<file path="src/rtl/m_req_tile_decoder_pkg.sv">
// Shared types, encodings and helpers for the MLSU request tile pre-decoder.
package m_req_tile_decoder_pkg;

  localparam int ELEN     = 32;
  localparam int MLEN_DEF = 256;
  localparam int TILE_W   = $clog2(MLEN_DEF + 1);

  typedef logic [ELEN-1:0] elen_t;

  localparam logic [1:0] MOP_ROW = 2'd0;
  localparam logic [1:0] MOP_COL = 2'd1;
  localparam logic [1:0] MOP_2D  = 2'd2;
  localparam logic [1:0] MOP_ILL = 2'd3;

  typedef enum logic [2:0] {
    MODE_NONE = 3'b000,
    MODE_ROW  = 3'b001,
    MODE_COL  = 3'b010,
    MODE_2D   = 3'b100
  } m_mode_oh_e;

  typedef enum logic {
    S_IDLE    = 1'b0,
    S_PRE_DEC = 1'b1
  } predec_state_e;

  typedef struct packed {
    logic [3:0]        reqId;
    logic [1:0]        mop;
    elen_t             baseAddr;
    logic [1:0]        sew;
    logic [2:0]        md;
    elen_t             stride;
    logic [8:0]        vl;
    logic [TILE_W-1:0] tile;
    logic              isLoad;
    logic              vm;
  } mlsu_init_req_t;

  typedef struct packed {
    logic [3:0]        reqId;
    logic [1:0]        mop;
    elen_t             baseAddr;
    logic [1:0]        sew;
    logic [2:0]        md;
    elen_t             stride;
    logic [8:0]        vl;
    logic [TILE_W-1:0] tile;
    logic              isLoad;
    logic              vm;
    m_mode_oh_e        mode;
    logic [TILE_W-1:0] tileIdx;
    logic              isLast;
  } mlsu_predec_req_t;

  // Address increment applied after every emitted tile slice.
  function automatic elen_t addr_step(input logic [1:0] mop, input logic [1:0] sew,
                                      input elen_t stride);
    case (mop)
      MOP_ROW: return elen_t'(1) << sew;
      MOP_COL: return stride;
      default: return stride << sew;
    endcase
  endfunction

  // One-hot mode tag for a legal mop; illegal mops never reach the queue.
  function automatic m_mode_oh_e mop_to_mode(input logic [1:0] mop);
    case (mop)
      MOP_ROW: return MODE_ROW;
      MOP_COL: return MODE_COL;
      MOP_2D:  return MODE_2D;
      default: return MODE_NONE;
    endcase
  endfunction

endpackage

</file>
<file path="src/rtl/m_req_tile_decoder_if.sv">
// Requester-side and downstream-side handshake bundle of the tile pre-decoder.
interface m_req_tile_decoder_if #(
  parameter int NUM_PORTS = 2
);
  import m_req_tile_decoder_pkg::*;

  logic [NUM_PORTS-1:0] req_valid;
  logic [NUM_PORTS-1:0] req_ready;
  mlsu_init_req_t       req [NUM_PORTS];
  logic                 flush;
  logic                 preDec_req_valid;
  logic                 preDec_req_ready;
  mlsu_predec_req_t     preDec_req;
  logic                 busy;
  logic                 err;

  modport master (
    output req_valid, req, flush, preDec_req_ready,
    input  req_ready, preDec_req_valid, preDec_req, busy, err
  );

  modport slave (
    input  req_valid, req, flush, preDec_req_ready,
    output req_ready, preDec_req_valid, preDec_req, busy, err
  );

endinterface

</file>
<file path="src/rtl/m_req_tile_decoder_queue.sv">
// Registered first-in first-out queue; a full queue still accepts when the head leaves.
module QueueFlow #(
  parameter type T     = logic,
  parameter int  DEPTH = 2
) (
  input  logic clk_i,
  input  logic rst_i,
  input  logic enq_valid_i,
  output logic enq_ready_o,
  input  T     enq_data_i,
  output logic deq_valid_o,
  input  logic deq_ready_i,
  output T     deq_data_o
);

  localparam int PTR_W = (DEPTH > 1) ? $clog2(DEPTH) : 1;
  localparam int CNT_W = $clog2(DEPTH + 1);

  T                 mem_q [DEPTH];
  logic [PTR_W-1:0] wr_ptr_q;
  logic [PTR_W-1:0] rd_ptr_q;
  logic [CNT_W-1:0] count_q;
  logic             full;
  logic             enq_fire;
  logic             deq_fire;

  function automatic logic [PTR_W-1:0] bump(input logic [PTR_W-1:0] p);
    return (p == PTR_W'(DEPTH - 1)) ? '0 : p + 1'b1;
  endfunction

  assign full        = (count_q == CNT_W'(DEPTH));
  assign deq_valid_o = (count_q != '0);
  assign enq_ready_o = !full || deq_ready_i;
  assign enq_fire    = enq_valid_i && enq_ready_o;
  assign deq_fire    = deq_valid_o && deq_ready_i;
  assign deq_data_o  = mem_q[rd_ptr_q];

  // Storage, pointers and occupancy; reset also serves as the flush clear.
  always_ff @(posedge clk_i) begin
    if (rst_i) begin
      wr_ptr_q <= '0;
      rd_ptr_q <= '0;
      count_q  <= '0;
      for (int i = 0; i < DEPTH; i++) begin
        mem_q[i] <= '0;
      end
    end else begin
      if (enq_fire) begin
        mem_q[wr_ptr_q] <= enq_data_i;
        wr_ptr_q        <= bump(wr_ptr_q);
      end
      if (deq_fire) begin
        rd_ptr_q <= bump(rd_ptr_q);
      end
      if (enq_fire && !deq_fire) begin
        count_q <= count_q + 1'b1;
      end else if (!enq_fire && deq_fire) begin
        count_q <= count_q - 1'b1;
      end
    end
  end

endmodule

</file>
<file path="src/rtl/m_req_tile_decoder.sv">
// MLSU request pre-decoder: round-robin grant, then one queued request per tile slice.
module m_req_tile_decoder #(
  parameter int MLEN      = 256,
  parameter int NUM_PORTS = 2,
  parameter int DEPTH     = 2
) (
  input  logic                 clk_i,
  input  logic                 rst_i,
  m_req_tile_decoder_if.slave  bus
);
  import m_req_tile_decoder_pkg::*;

  localparam int PTR_W = (NUM_PORTS > 1) ? $clog2(NUM_PORTS) : 1;
  localparam int CNT_W = $clog2(MLEN + 1);

  predec_state_e    state_q, state_d;
  logic [PTR_W-1:0] rr_ptr_q, rr_ptr_d;
  mlsu_init_req_t   lat_q, lat_d;
  elen_t            iter_addr_q, iter_addr_d;
  logic [CNT_W-1:0] tile_cnt_q, tile_cnt_d;
  logic [CNT_W-1:0] tile_idx_q, tile_idx_d;
  logic             err_q, err_d;

  logic             grant_found;
  logic [PTR_W-1:0] grant_idx;
  logic [PTR_W-1:0] arb_cand;
  logic             accept;
  logic             enq_valid;
  logic             enq_ready;
  mlsu_predec_req_t enq_data;
  mlsu_init_req_t   granted_req;

  // Pick the first valid port at or after the round-robin pointer.
  always_comb begin
    grant_found = 1'b0;
    grant_idx   = '0;
    arb_cand    = '0;
    for (int i = 0; i < NUM_PORTS; i++) begin
      arb_cand = PTR_W'((int'(rr_ptr_q) + i) % NUM_PORTS);
      if (!grant_found && bus.req_valid[arb_cand]) begin
        grant_found = 1'b1;
        grant_idx   = arb_cand;
      end
    end
  end

  // Acceptance only while idle, never during flush or reset.
  always_comb begin
    bus.req_ready = '0;
    accept        = 1'b0;
    if (state_q == S_IDLE && grant_found && !bus.flush && !rst_i) begin
      bus.req_ready[grant_idx] = 1'b1;
      accept                   = 1'b1;
    end
  end

  assign granted_req = bus.req[grant_idx];

  // Next-state logic: latch on grant, then walk the tile slices one per enqueue.
  always_comb begin
    state_d     = state_q;
    rr_ptr_d    = rr_ptr_q;
    lat_d       = lat_q;
    iter_addr_d = iter_addr_q;
    tile_cnt_d  = tile_cnt_q;
    tile_idx_d  = tile_idx_q;
    err_d       = 1'b0;
    enq_valid   = 1'b0;
    case (state_q)
      S_IDLE: begin
        if (accept) begin
          lat_d       = granted_req;
          iter_addr_d = granted_req.baseAddr << 1;
          tile_cnt_d  = CNT_W'(granted_req.tile);
          tile_idx_d  = '0;
          rr_ptr_d    = (grant_idx == PTR_W'(NUM_PORTS - 1)) ? '0 : grant_idx + 1'b1;
          if (granted_req.mop == MOP_ILL) begin
            err_d = 1'b1;
          end else if (granted_req.tile != '0) begin
            state_d = S_PRE_DEC;
          end
        end
      end
      S_PRE_DEC: begin
        enq_valid = !bus.flush;
        if (enq_ready) begin
          iter_addr_d = iter_addr_q + addr_step(lat_q.mop, lat_q.sew, lat_q.stride);
          tile_cnt_d  = tile_cnt_q - CNT_W'(1);
          tile_idx_d  = tile_idx_q + CNT_W'(1);
          if (tile_cnt_q == CNT_W'(1)) begin
            state_d = S_IDLE;
          end
        end
      end
      default: state_d = S_IDLE;
    endcase
    if (bus.flush) begin
      state_d = S_IDLE;
      err_d   = 1'b0;
    end
  end

  // Build the pre-decoded slice from the latched request and iteration state.
  always_comb begin
    enq_data          = '0;
    enq_data.reqId    = lat_q.reqId;
    enq_data.mop      = lat_q.mop;
    enq_data.baseAddr = iter_addr_q;
    enq_data.sew      = lat_q.sew;
    enq_data.md       = lat_q.md;
    enq_data.stride   = lat_q.stride;
    enq_data.vl       = lat_q.vl;
    enq_data.tile     = lat_q.tile;
    enq_data.isLoad   = lat_q.isLoad;
    enq_data.vm       = lat_q.vm;
    enq_data.mode     = mop_to_mode(lat_q.mop);
    enq_data.tileIdx  = TILE_W'(tile_idx_q);
    enq_data.isLast   = (tile_cnt_q == CNT_W'(1));
  end

  // State register and iteration registers.
  always_ff @(posedge clk_i) begin
    if (rst_i) begin
      state_q     <= S_IDLE;
      rr_ptr_q    <= '0;
      lat_q       <= '0;
      iter_addr_q <= '0;
      tile_cnt_q  <= '0;
      tile_idx_q  <= '0;
      err_q       <= 1'b0;
    end else begin
      state_q     <= state_d;
      rr_ptr_q    <= rr_ptr_d;
      lat_q       <= lat_d;
      iter_addr_q <= iter_addr_d;
      tile_cnt_q  <= tile_cnt_d;
      tile_idx_q  <= tile_idx_d;
      err_q       <= err_d;
    end
  end

  QueueFlow #(
    .T     (mlsu_predec_req_t),
    .DEPTH (DEPTH)
  ) u_queue (
    .clk_i       (clk_i),
    .rst_i       (rst_i | bus.flush),
    .enq_valid_i (enq_valid),
    .enq_ready_o (enq_ready),
    .enq_data_i  (enq_data),
    .deq_valid_o (bus.preDec_req_valid),
    .deq_ready_i (bus.preDec_req_ready),
    .deq_data_o  (bus.preDec_req)
  );

  assign bus.busy = (state_q != S_IDLE) || bus.preDec_req_valid;
  assign bus.err  = err_q;

endmodule
</file>
<file path="src/flat_wrapper.sv">
// flat-port wrapper written by rule: the top's interface ports become plain ports
module m_req_tile_decoder_flat import m_req_tile_decoder_pkg::*;
#(
  parameter int MLEN      = 256,
  parameter int NUM_PORTS = 2,
  parameter int DEPTH     = 2
)
  (clk_i, rst_i, bus_req_valid, bus_req, bus_flush, bus_preDec_req_ready, bus_req_ready, bus_preDec_req_valid, bus_preDec_req, bus_busy, bus_err);
  m_req_tile_decoder_if #(.NUM_PORTS(NUM_PORTS)) bus_i ();
  input  logic clk_i;
  input  logic rst_i;
  input wire logic [$bits(bus_i.req_valid)-1:0] bus_req_valid;
  input wire logic [$bits(bus_i.req)-1:0] bus_req;
  input wire logic [$bits(bus_i.flush)-1:0] bus_flush;
  input wire logic [$bits(bus_i.preDec_req_ready)-1:0] bus_preDec_req_ready;
  output wire logic [$bits(bus_i.req_ready)-1:0] bus_req_ready;
  output wire logic [$bits(bus_i.preDec_req_valid)-1:0] bus_preDec_req_valid;
  output wire logic [$bits(bus_i.preDec_req)-1:0] bus_preDec_req;
  output wire logic [$bits(bus_i.busy)-1:0] bus_busy;
  output wire logic [$bits(bus_i.err)-1:0] bus_err;
  assign bus_i.req_valid = bus_req_valid;
  assign bus_i.req = {>>{bus_req}};
  assign bus_i.flush = bus_flush;
  assign bus_i.preDec_req_ready = bus_preDec_req_ready;
  assign bus_req_ready = bus_i.req_ready;
  assign bus_preDec_req_valid = bus_i.preDec_req_valid;
  assign bus_preDec_req = bus_i.preDec_req;
  assign bus_busy = bus_i.busy;
  assign bus_err = bus_i.err;
  m_req_tile_decoder #(.MLEN(MLEN), .NUM_PORTS(NUM_PORTS), .DEPTH(DEPTH)) u_core (.clk_i(clk_i), .rst_i(rst_i), .bus(bus_i));
endmodule
</file>
<file path="config.mk">
export PLATFORM = asap7
export DESIGN_NAME = m_req_tile_decoder_flat
export DESIGN_NICKNAME = d
export VERILOG_FILES = /design/src/rtl/m_req_tile_decoder_pkg.sv /design/src/rtl/m_req_tile_decoder_if.sv /design/src/rtl/m_req_tile_decoder_queue.sv /design/src/rtl/m_req_tile_decoder.sv /design/src/flat_wrapper.sv
export SDC_FILE = /design/constraint.sdc
export NUM_CORES = 1
export LEC_CHECK = 0
export ABC_AREA = 1
export BUFFER_PORTS_ARGS = -buffer_cell BUFx2_ASAP7_75t_R
export CAP_MARGIN = 30
export CORE_ASPECT_RATIO = 1.1
export CORE_MARGIN = 1.5
export CORE_UTILIZATION = 54
export CORNER = TC
export CTS_CLUSTER_SIZE = 20
export DETAILED_ROUTE_END_ITERATION = 12
export PLACE_DENSITY = 0.79
export SLEW_MARGIN = 20
export SYNTH_ARGS = -nofsm -noshare
export SYNTH_HDL_FRONTEND = slang
export SYNTH_HIERARCHICAL = 1
export SYNTH_MINIMUM_KEEP_SIZE = 0
export SYNTH_SLANG_ARGS = --single-unit
</file>
<file path="constraint.sdc">
# times in ps, capacitances in fF
create_clock -name clk_i -period 415 [get_ports clk_i]
set_clock_uncertainty 20 [all_clocks]
set_input_delay 41.5 -clock clk_i [delete_from_list [all_inputs] [get_ports clk_i]]
set_output_delay 41.5 -clock clk_i [all_outputs]
set_load 10 [all_outputs]
</file>
==> results of run 1 <==
## critical path: cells and delay by family (launching register included)
family                     cells  cell delay, ps
AOI/OAI and AO/OA              7             135
adders and majority gates      1              32
buffers and inverters          3              74
DFF                            1              68
and+or+nand+nor                4             102
## final timing paths
| path | startpoint | cells past startpoint | slack (ps) | endpoint |
|---|---|---|---|---|
| max reg2reg | u_core/enq_data[68] | 15 | -54 | u_core/iter_addr_q[18] |
| min reg2reg | u_core/u_queue/mem_q[1][60] | 1 | 34 | u_core/u_queue/mem_q[1][60] |
| min | bus_req[35] | 5 | 2 | u_core/enq_data[48] |
| max | u_core/enq_data[68] | 15 | -54 | u_core/iter_addr_q[18] |
## where the power goes
part | internal, µW | total (µW) | switching [µW]
logic | 245 | 527 | 282
registers | 995 | 1020 | 22.9
clock network | 359 | 713 | 354
total | 1600 | 2260 | 659
## metrics by stage
stage	hold slack, ps	instances	total power (µW)	instance area, µm²
after floorplan	32.1	2745	1360	322
after global placement	33.2	3347	1490	363
after detailed placement	33.8	3347	1490	363
after CTS	0.195	3743	2250	398
after global routing	0.218	3755	2300	400
final	2.32	3755	2260	400
## registers in the layout (all words and copies together), names as in the netlist, named ones only
| name | cells |
|---|---|
| u_core/tile_cnt_q | 9 |
| u_core/u_queue/mem_q | 216 |
| u_core/state_q | 1 |
| u_core/u_queue/wr_ptr_q | 1 |
| u_core/enq_data | 63 |
| u_core/u_queue/count_q | 2 |
| u_core/u_queue/rd_ptr_q | 1 |
| u_core/rr_ptr_q | 1 |
| u_core/bus.err | 1 |
| u_core/tile_idx_q | 9 |
| u_core/iter_addr_q | 32 |
## layout by cell type (no fill, tap or decap), types with 3 or more instances in the layout
cell type | synthesis | final
AND2x2 | 68 | 67
AO22x1 | 35 | 35
INVx2 | 5 | 13
OA211x2 | 11 | 11
NOR2x2 | 0 | 7
AOI211x1 | 3 | 3
XOR2x2 | 29 | 29
AO21x1 | 233 | 229
BUFx2 | 130 | 663
AOI221x1 | 4 | 4
NAND2x2 | 7 | 24
INVx3 | 3 | 4
NAND3x1 | 136 | 134
BUFx4f | 1 | 3
BUFx8 | 0 | 3
NOR2x1 | 295 | 288
AO221x1 | 21 | 21
AND3x1 | 30 | 30
NAND2x1 | 277 | 260
OAI22x1 | 7 | 7
BUFx16f | 0 | 18
OA21x2 | 87 | 87
AOI21x1 | 151 | 151
AO21x2 | 0 | 4
INVx1 | 460 | 452
BUFx6f | 9 | 40
OAI21x1 | 342 | 342
NOR3x1 | 12 | 12
BUFx3 | 19 | 246
DFFHQNx1 | 337 | 334
OR3x1 | 15 | 15
OR2x2 | 7 | 7
## layout make-up
| type | count | area (µm²) | share of cell area |
|---|---|---|---|
| Multi-Input combinational cell | 1777 | 191 | 0.477 |
| Clock inverter | 4 | 0.467 | 0.00117 |
| Clock buffer | 34 | 7.25 | 0.0181 |
| Tap cell | 188 | 5.48 | 0.0137 |
| Timing Repair Buffer | 945 | 76.9 | 0.192 |
| Sequential cell | 337 | 98.3 | 0.246 |
| Inverter | 470 | 21.0 | 0.0524 |
## per-layer routing
metal / part of all wire / track usage / vias up
M2: 0.32 / 0.296 / 14600
M3: 0.52 / 0.315 / 1951
M7: 0 / 0 / -
M6: 0 / 0 / 0
M4: 0.11 / 0.0308 / 276
M5: 0.041 / 0.0350 / 4
M1: - / - / 10400
## logic make-up (layout without fill, tap and decap cells)
logic type               Yosys count  in the layout  synth area share
XOR/XNOR                          29             29            0.0145
AND/OR/NAND/NOR                  850            850             0.267
adder cells (fa/ha/maj)            1              1          0.000636
flip-flops                       337            337             0.306
AO/OA/AOI/OAI                    897            897             0.307
buffers and inverters            631           1453             0.106
## timing repair
item,in CTS,in global routing
setup endpoints to repair,32,58
pin swaps,32,23
gates resized for setup,21,15
setup buffers,13,12
endpoints found under the hold margin,107,0
hold buffers,345,0
==> metrics.md, run 1 <==
| Metric | Value |
|---|---|
| Clock tree buffer depth | `3` |
| DIE WIDTH | `26.3 µm` |
| Vias in the first global route | `25.7k` |
| RSZ-0062 raised after global routing | `true` |
| CP peak stage delay | `68 ps` |
| Hold Crit Class | `input pin to register` |
| Total clock buffers created by CTS | `21` |
| Critical-path cell list | `BUFx10 -> NAND2x2 -> INVx1 -> OAI21x1 -> NAND2x1 -> FAx1 -> INVx1 -> OAI21x1 -> OAI21x1 -> AOI21x1 -> OAI21x1 -> NAND2x1 -> AND3x1 -> OAI21x1 -> AOI21x1` |
| Per-cell routed wire length | `2.40 µm` |
| Initial core utilization | `0.545` |
| Clk slew on worst S/H paths | `17 ps` |
| Top post-synthesis cells by area | `DFFHQNx1, OAI21x1, NOR2x1` |
| Violated checks | `setup timing` |
| Critical Path AT | `529 ps` |
| Final #Nets | `3749` |
| Worst slew margin | `0.191` |
| Die Ht | `28.6 µm` |
| FMAX | `2130 MHz` |
| Pre-CTS WS | `-48.6 ps` |
| Max-Cap Viols | `0` |
| Wl on M2 | `2.91 mm` |
| Synthesis-to-layout area growth | `24.6%` |
| Clk sink count | `337` |
| Grt total ovfl | `0` |
| Sequential fraction of the synthesis area | `0.306` |
| Synth unique cells | `35` |
| Post-route DRC | `0` |
| Pin count of the biggest net entering global routing | `89` |
| Root Driver | `BUFx8` |
| Port-buffer cells | `306` |
| Setup TNS | `-1215 ps` |
| Ant diodes | `0` |
| Detailed Route WL | `9.02 mm` |
| DR WL M3 | `4.72 mm` |
| Cell row count | `94` |
| Status | `finished with violations` |
| Element type at the critical path end | `register` |
| Cell Pwr Density | `5650 nW/µm²` |
| Final Hold Fails | `0` |
| Detailed Place HPWL | `6.58 mm` |
| Endpoints failing setup | `29` |
| Top cell by count, worst path | `OAI21x1` |
| Final Worst Setup Slack | `-54.3 ps` |
| Crit share post-route | `1.13` |
| Post-route ant nets | `0` |
| Count leader, synth | `INVx1` |
| Fin crit period | `469 ps` |
| Leak | `0.400 µW` |
| Starting DRT DRC Count | `413` |
| Fillers | `2645` |
| Clock Latency Late Sink | `95 ps` |
| Post-synthesis instance total | `2745` |
| Core Footprint | `589 µm²` |
| H-tree Lvls | `1` |
| Via count | `27.2k` |
| DRT Pass-1 Iters | `4` |
| Worst EP required | `475 ps` |
| Total I/O pin count | `309` |
| Global Route Usage Sum | `0.140` |
| Commonest cells post-synth | `INVx1, OAI21x1, DFFHQNx1` |
| Die area | `750 µm²` |
| Fraction of final layout cells sized beyond drive strength 1 | `0.348` |
| Post-synth top area cell | `DFFHQNx1` |
| Startpoint Class | `register` |
| Yosys warning count | `34` |
| Gpl congestion | `0.657` |
| Crit path kind | `register to register` |
| Layout Utilization | `0.679` |
| Actual slew at the worst max-slew pin | `259 ps` |
| Slowest-stage cell, CP | `DFFHQNx2` |
| Syn avg cell area | `0.117 µm²` |
| Mapped cell area | `321 µm²` |
| Syn_nets | `2942` |
| M4 wire len | `1.02 mm` |
| Ys async rst share | `0` |
| Peak supply drop | `3510 µV` |
| Synthesized flop and latch total | `337` |
| CTS tree | `done` |
| Crit path max fanout | `31` |
| Vias/cell | `7.25` |
| Most used DFF post-synth | `DFFHQNx1` |
| Slew Limit Fails | `0` |
| First-pass GRT wire length | `13.7 mm` |
| Post-synth top area share | `0.306` |
(Power assumes the default switching activity.)
==> run 2, diff against run 1 <==
--- a/config.mk
+++ b/config.mk
@@ -6,15 +6,16 @@
 export NUM_CORES = 1
 export LEC_CHECK = 0
 export ABC_AREA = 1
-export BUFFER_PORTS_ARGS = -buffer_cell BUFx2_ASAP7_75t_R
 export CAP_MARGIN = 30
 export CORE_ASPECT_RATIO = 1.1
 export CORE_MARGIN = 1.5
-export CORE_UTILIZATION = 54
+export CORE_UTILIZATION = 47
 export CORNER = TC
+export CTS_BUF_LIST = BUFx2_ASAP7_75t_R
 export CTS_CLUSTER_SIZE = 20
 export DETAILED_ROUTE_END_ITERATION = 12
-export PLACE_DENSITY = 0.79
+export DONT_BUFFER_PORTS = 1
+export PLACE_DENSITY = 0.67
 export SLEW_MARGIN = 20
 export SYNTH_ARGS = -nofsm -noshare
 export SYNTH_HDL_FRONTEND = slang
==> metrics.md, run 2 (synthesized netlist as in run 1, its figures left out) <==
| Metric | Value |
|---|---|
| Post-layout instance area | `416 µm² (+4.0%)` |
| Max reg flops | `216 (unchanged)` |
| Commonest non-fill, non-tap cell in the layout | `BUFx2` |
| Comb pwr share | `0.272 (+0.039)` |
| Port-buffer cells | `0 (-100%)` |
| Sequential share of power | `0.454 (+0.003)` |
| Vias in the first global route | `26.0k (+1.2%)` |
| RSZ-0062 raised after global routing | `true` |
| H-tree Lvls | `2 (+1)` |
| Clock Latency Late Sink | `127 ps (+33 ps)` |
| Fraction of final layout cells sized beyond drive strength 1 | `0.416 (+0.0673)` |
| Sw Share | `0.321 (+0.0288)` |
| Detailed Route WL | `10.2 mm (+13%)` |
| DR WL M3 | `5.36 mm (+14%)` |
| Crit path max fanout | `8 (-74%)` |
| Clk sink count | `337 (unchanged)` |
| Gpl congestion | `0.622 (-5.3%)` |
| Synthesis-to-layout area growth | `29.6%` |
| Worst slew margin | `0.275 (+0.0838)` |
| Area of the multi-input gates | `193 µm² (+1.5%)` |
| Max-Cap Viols | `0 (unchanged)` |
| Per-cell routed wire length | `2.57 µm (+7.1%)` |
| Element type at the critical path end | `register` |
| Worst EP required | `504 ps (+29 ps)` |
| Grt total ovfl | `0 (unchanged)` |
| Peak supply drop | `1920 µV (-45%)` |
| Violated checks | `setup timing` |
| Crit path kind | `register to register` |
| CTS tree | `done` |
| Global Route Usage Sum | `0.132 (-0.00811)` |
| Most frequent cells in the layout | `BUFx2, INVx1, OAI21x1` |
| First-pass GRT wire length | `14.2 mm (+3.7%)` |
| Root Driver | `BUFx2` |
| Fillers | `3257 (+23%)` |
| Via count | `28.4k (+4.4%)` |
| Core Footprint | `679 µm² (+15%)` |
| Final Worst Setup Slack | `-60.3 ps (-5.92 ps)` |
| Startpoint Class | `register` |
| Power Internal | `1510 µW (-5.6%)` |
| Endpoints failing setup | `28 (-3.4%)` |
| Clock tree buffer depth | `3 (unchanged)` |
| Fin crit period | `475 ps (+5.92 ps)` |
| Fin cells | `3964 (+5.6%)` |
| Wl on M2 | `3.26 mm (+12%)` |
| Cell Pwr Density | `5340 nW/µm² (-5.4%)` |
| Total I/O pin count | `309 (unchanged)` |
| Hold Crit Class | `input pin to register` |
| Initial core utilization | `0.473 (-0.0719)` |
| Crit share post-route | `1.15 (+0.0143)` |
| Clk network pwr share | `0.274 (-0.042)` |
| Actual slew at the worst max-slew pin | `232 ps (-26.8 ps)` |
| Pin count of the biggest net entering global routing | `109 (+22%)` |
| Critical Path AT | `564 ps (+35 ps)` |
| Post-route ant nets | `0 (unchanged)` |
| Leak | `0.426 µW (+6.5%)` |
| DIE WIDTH | `27.9 µm (+6.4%)` |
| DRT Pass-1 Iters | `5 (+1)` |
| Die area | `849 µm² (+13%)` |
| Final #Nets | `3917 (+4.5%)` |
| Clk slew on worst S/H paths | `32 ps (+15 ps)` |
| Most flops, register | `u_core/u_queue/mem_q` |
| Detailed Place HPWL | `6.62 mm (+0.71%)` |
| FMAX | `2100 MHz (-1.2%)` |
| Cell row count | `101 (+7.4%)` |
| Die Ht | `30.4 µm (+6.4%)` |
| Slew Limit Fails | `0 (unchanged)` |
| Register area | `98.3 µm² (unchanged)` |
| Layout Utilization | `0.613 (-0.0659)` |
| Final Hold Fails | `0 (unchanged)` |
| M4 wire len | `1.13 mm (+11%)` |
| Post-route DRC | `0 (unchanged)` |
| Placed cell count | `3061 (-8.5%)` |
| Placed Area | `342 µm² (-5.9%)` |
| Ant diodes | `0 (unchanged)` |
| Starting DRT DRC Count | `507 (+23%)` |
| Psw | `713 µW (+8.1%)` |
| Status | `finished with violations` |
| Total Power | `2220 µW (-1.6%)` |
| Total clock buffers created by CTS | `60 (+190%)` |
| Vias/cell | `7.17 (-1.1%)` |
==> run 2: cell types whose count changed in the layout (fill, tap and decap cells not counted), sizes merged <==
cell,change
BUF,+185
INV,+9
CKINVDC,+1
==> run 2: path summary, 6_finish.rpt <==
path | start | cells after the start | slack, ps | end
setup / recovery | u_core/enq_data[102] | 20 | -60 | u_core/iter_addr_q[28]
hold / removal | bus_req[71] | 8 | 13 | u_core/iter_addr_q[15]
setup reg to reg | u_core/enq_data[102] | 20 | -60 | u_core/iter_addr_q[28]
hold reg to reg | u_core/u_queue/mem_q[1][100] | 1 | 33 | u_core/u_queue/mem_q[1][100]
==> run 2: worst max-delay path, cell delays in order, from the launching register on <==
cell      delay (ps)
DFFHQNx1          57
BUFx3             26
INVx6              8
NAND2x2           18
NAND2x2           27
BUFx3             27
INVx5             14
AOI21x1           28
BUFx3             27
NAND3x1           12
NAND2x1           24
NOR2x1            25
BUFx3             25
NAND2x1           11
NOR2x1            15
NAND2x1           17
AOI21x1           18
INVx1             16
AOI21x1           12
OAI21x1           15
AOI21x1           13
==> run 2: repair_timing <==
action                                 CTS  global route
gates cloned                             3            10
pin swaps                               46            36
gates resized for setup                128            60
endpoints found under the hold margin  164            51
setup buffers                           16            22
hold buffers                           638           110
setup endpoints to repair              106           195
==> run 2: layout make-up <==
class,count,area share
Multi-Input combinational cell,1777,0.465
Timing Repair inverter,2,0.000491
Tap cell,202,0.0142
Sequential cell,337,0.236
Clock inverter,12,0.00249
Timing Repair Buffer,1072,0.215
Inverter,470,0.0507
Clock buffer,92,0.0161
==> run 2: power by group through the flow <==
stage	Combinational (µW)	Sequential, µW	Clock (µW)
finish	605	1010	609
global route	623	1010	647
CTS	555	1010	602
detailed placement	409	1050	0
global placement	405	1050	0
floorplan	318	1050	0
==> run 2: through the flow <==
step                TNS (ps)  setup WS, ps  hold slack, ps
floorplan               -800         -55.0            32.1
global placement        -827         -39.4            31.5
detailed placement     -1019         -49.9            31.5
CTS                    -1170         -52.5           -31.7
global route           -1788         -71.5          -0.458
finish                 -1358         -60.3            13.1
==> run 2: routing by layer <==
| layer | global-route usage | up-vias | part of all wire |
|---|---|---|---|
| M1 | - | 10800 | - |
| M2 | 0.273 | 15100 | 0.32 |
| M3 | 0.295 | 2110 | 0.53 |
| M4 | 0.0352 | 378 | 0.11 |
| M5 | 0.0360 | 2 | 0.044 |
| M6 | 0 | 0 | 0 |
| M7 | 0 | - | 0 |
==> run 3, diff against run 2 <==
--- a/config.mk
+++ b/config.mk
@@ -16,6 +16,7 @@
 export DETAILED_ROUTE_END_ITERATION = 12
 export DONT_BUFFER_PORTS = 1
 export PLACE_DENSITY = 0.67
+export RECOVER_POWER = 50
 export SLEW_MARGIN = 20
 export SYNTH_ARGS = -nofsm -noshare
 export SYNTH_HDL_FRONTEND = slang
==> constraint.sdc (replaced) <==
# times in ps, capacitances in fF
create_clock -name clk_i -period 415 [get_ports clk_i]
set_clock_uncertainty 20 [all_clocks]
set_input_delay 103.75 -clock clk_i [delete_from_list [all_inputs] [get_ports clk_i]]
set_output_delay 103.75 -clock clk_i [all_outputs]
set_load 10 [all_outputs]
==> metrics.md, run 3 (synthesized netlist as in run 1, its figures left out) <==
| Metric | Value |
|---|---|
| Peak supply drop | `2140 µV (+11%)` |
| DIE WIDTH | `27.9 µm (unchanged)` |
| Detailed Route WL | `8.93 mm (-12%)` |
| Leak | `0.412 µW (-3.2%)` |
| Wl on M2 | `3.05 mm (-6.6%)` |
| Final Worst Setup Slack | `-57.3 ps (+2.96 ps)` |
| Crit path kind | `register to register` |
| Fin cells | `3541 (-11%)` |
| WHS Path Cells | `4 (-4)` |
| Starting DRT DRC Count | `479 (-5.5%)` |
| Pin count of the biggest net entering global routing | `65 (-40%)` |
| Core Footprint | `679 µm² (unchanged)` |
| Final Hold Fails | `0 (unchanged)` |
| Post-layout instance area | `392 µm² (-5.7%)` |
| Synthesis-to-layout area growth | `22.2%` |
| Ant diodes | `0 (unchanged)` |
| HP Start | `bus_req[113]` |
| Endpoints failing setup | `137 (+390%)` |
| Cell row count | `101 (unchanged)` |
| Delay-heaviest family, CP | `compound AO/OA/AOI/OAI gates` |
| Worst slew margin | `0.467 (+0.192)` |
| Pre-CTS WS | `-47.8 ps (+2.08 ps)` |
| First-pass GRT wire length | `13.0 mm (-8.3%)` |
| Total I/O pin count | `309 (unchanged)` |
| Global Route Usage Sum | `0.121 (-0.0113)` |
| Max reg flops | `216 (unchanged)` |
| Most flops, register | `u_core/u_queue/mem_q` |
| Clock Latency Late Sink | `123 ps (-4 ps)` |
| Die area | `849 µm² (unchanged)` |
| Critical Path AT | `552 ps (-12 ps)` |
| Grt total ovfl | `0 (unchanged)` |
| Slew Limit Fails | `0 (unchanged)` |
| Status | `finished with violations` |
| Fin crit period | `472 ps (-2.96 ps)` |
| Clk slew on worst S/H paths | `27 ps (-6 ps)` |
| Max-Cap Viols | `0 (unchanged)` |
| RSZ-0062 raised after global routing | `true` |
| Commonest non-fill, non-tap cell in the layout | `INVx1` |
| Per-cell routed wire length | `2.52 µm (-2.0%)` |
| M4 wire len | `1.01 mm (-11%)` |
| Crit share post-route | `1.14 (-0.00712)` |
| Critical-path cell list | `BUFx4f -> BUFx6f -> AOI21x1 -> OAI21x1 -> NAND2x1 -> FAx1 -> INVx1 -> OAI21x1 -> OAI21x1 -> AOI21x1 -> OAI21x1 -> BUFx6f -> OAI21x1 -> AO21x1 -> AOI21x1` |
| Area of the multi-input gates | `195 µm² (+0.69%)` |
| Root Driver | `BUFx2` |
| Crit path max fanout | `8 (unchanged)` |
| Die Ht | `30.4 µm (unchanged)` |
| Final #Nets | `3497 (-11%)` |
| Violated checks | `setup timing` |
| Clk sink count | `337 (unchanged)` |
| Post-route ant nets | `0 (unchanged)` |
| Vias/cell | `7.23 (+0.89%)` |
| Element type at the critical path end | `register` |
| Fillers | `3436 (+5.5%)` |
| Most frequent cells in the layout | `INVx1, BUFx2, OAI21x1` |
| Gpl congestion | `0.622 (unchanged)` |
| CTS tree | `done` |
| CP peak stage delay | `77 ps (+19 ps)` |
| DR WL M3 | `4.50 mm (-16%)` |
| Cell Pwr Density | `5320 nW/µm² (-0.47%)` |
| Vias in the first global route | `23.8k (-8.4%)` |
| Fraction of final layout cells sized beyond drive strength 1 | `0.337 (-0.0788)` |
| Clock tree buffer depth | `3 (unchanged)` |
| Post-route DRC | `0 (unchanged)` |
| Top cell by count, worst path | `OAI21x1` |
| Hold_ws | `14.1 ps (+1.03 ps)` |
| Crit path from | `u_core/enq_data[68]` |
| Initial core utilization | `0.473 (unchanged)` |
| Slowest-stage cell, CP | `DFFHQNx2` |
| Placed Area | `350 µm² (+2.6%)` |
| Detailed Place HPWL | `6.63 mm (+0.13%)` |
| Buf+Inv Stages, Crit Path | `4 (-3)` |
| Crit Reg-Reg Startpoint | `u_core/enq_data[68]` |
| Actual slew at the worst max-slew pin | `171 ps (-61.5 ps)` |
| Via count | `25.6k (-9.9%)` |
| Hold Crit Class | `input pin to register` |
| Worst EP required | `494 ps (-9 ps)` |
| Port-buffer cells | `0 (unchanged)` |
| DRT Pass-1 Iters | `4 (-1)` |
| Total clock buffers created by CTS | `60 (unchanged)` |
| FMAX | `2120 MHz (+0.63%)` |
| Startpoint Class | `register` |
| Worst r2r path cells | `15 (-25%)` |
| Placed cell count | `3127 (+2.2%)` |
| H-tree Lvls | `2 (unchanged)` |
| CP Depth | `15 (-25%)` |
| Register area | `98.3 µm² (about the same)` |
[run 3: layer usage]
layer / up-vias / share of wire / track usage
M7: - / 0 / 0
M6: 0 / 0.00022 / 0
M5: 2 / 0.041 / 0.0313
M4: 277 / 0.11 / 0.0375
M3: 1605 / 0.50 / 0.260
M2: 13800 / 0.34 / 0.258
M1: 9958 / - / -
[run 3: final timing paths]
path	end	slack, ps
hold reg to reg	u_core/u_queue/mem_q[1][91]	33
hold / removal	u_core/enq_data[31]	14
setup / recovery	u_core/iter_addr_q[10]	-57
setup reg to reg	u_core/iter_addr_q[10]	-57
[run 3: final cells by class]
class | count | area share
clock buffer | 90 | 0.0167
timing repair inverter | 2 | 0.000594
clock inverter | 11 | 0.00253
tap | 202 | 0.0150
multi-input combinational | 1777 | 0.496
inverter | 470 | 0.0536
sequential | 337 | 0.251
timing repair buffer | 652 | 0.165
[run 3: report_power, final]
group | switching (µW) | internal, µW | total [µW]
Clock | 366 | 224 | 590
Sequential | 21.8 | 987 | 1010
Combinational | 273 | 215 | 488
[run 3: timing repair]
item	CTS	global route
hold buffers	195	53
resized for setup	172	69
gates cloned	15	8
setup buffers	26	19
pin swaps	39	42
hold endpoints to repair	97	31
setup endpoints to repair	140	141
[run 3: worst min-delay path, stage by stage]
cell    delay, ps
BUFx2          15
AO21x1         20
BUFx2          18
AND2x2         18
[run 3: metrics by stage]
stage	utilization	setup TNS [ps]	total power, µW
4_1_cts	0.564	-5827	2070
5_1_grt	0.578	-8839	2150
2_1_floorplan	-	-813	1360
3_5_place_dp	0.516	-1024	1460
3_3_place_gp	0.516	-918	1450
6_report	0.578	-6076	2090
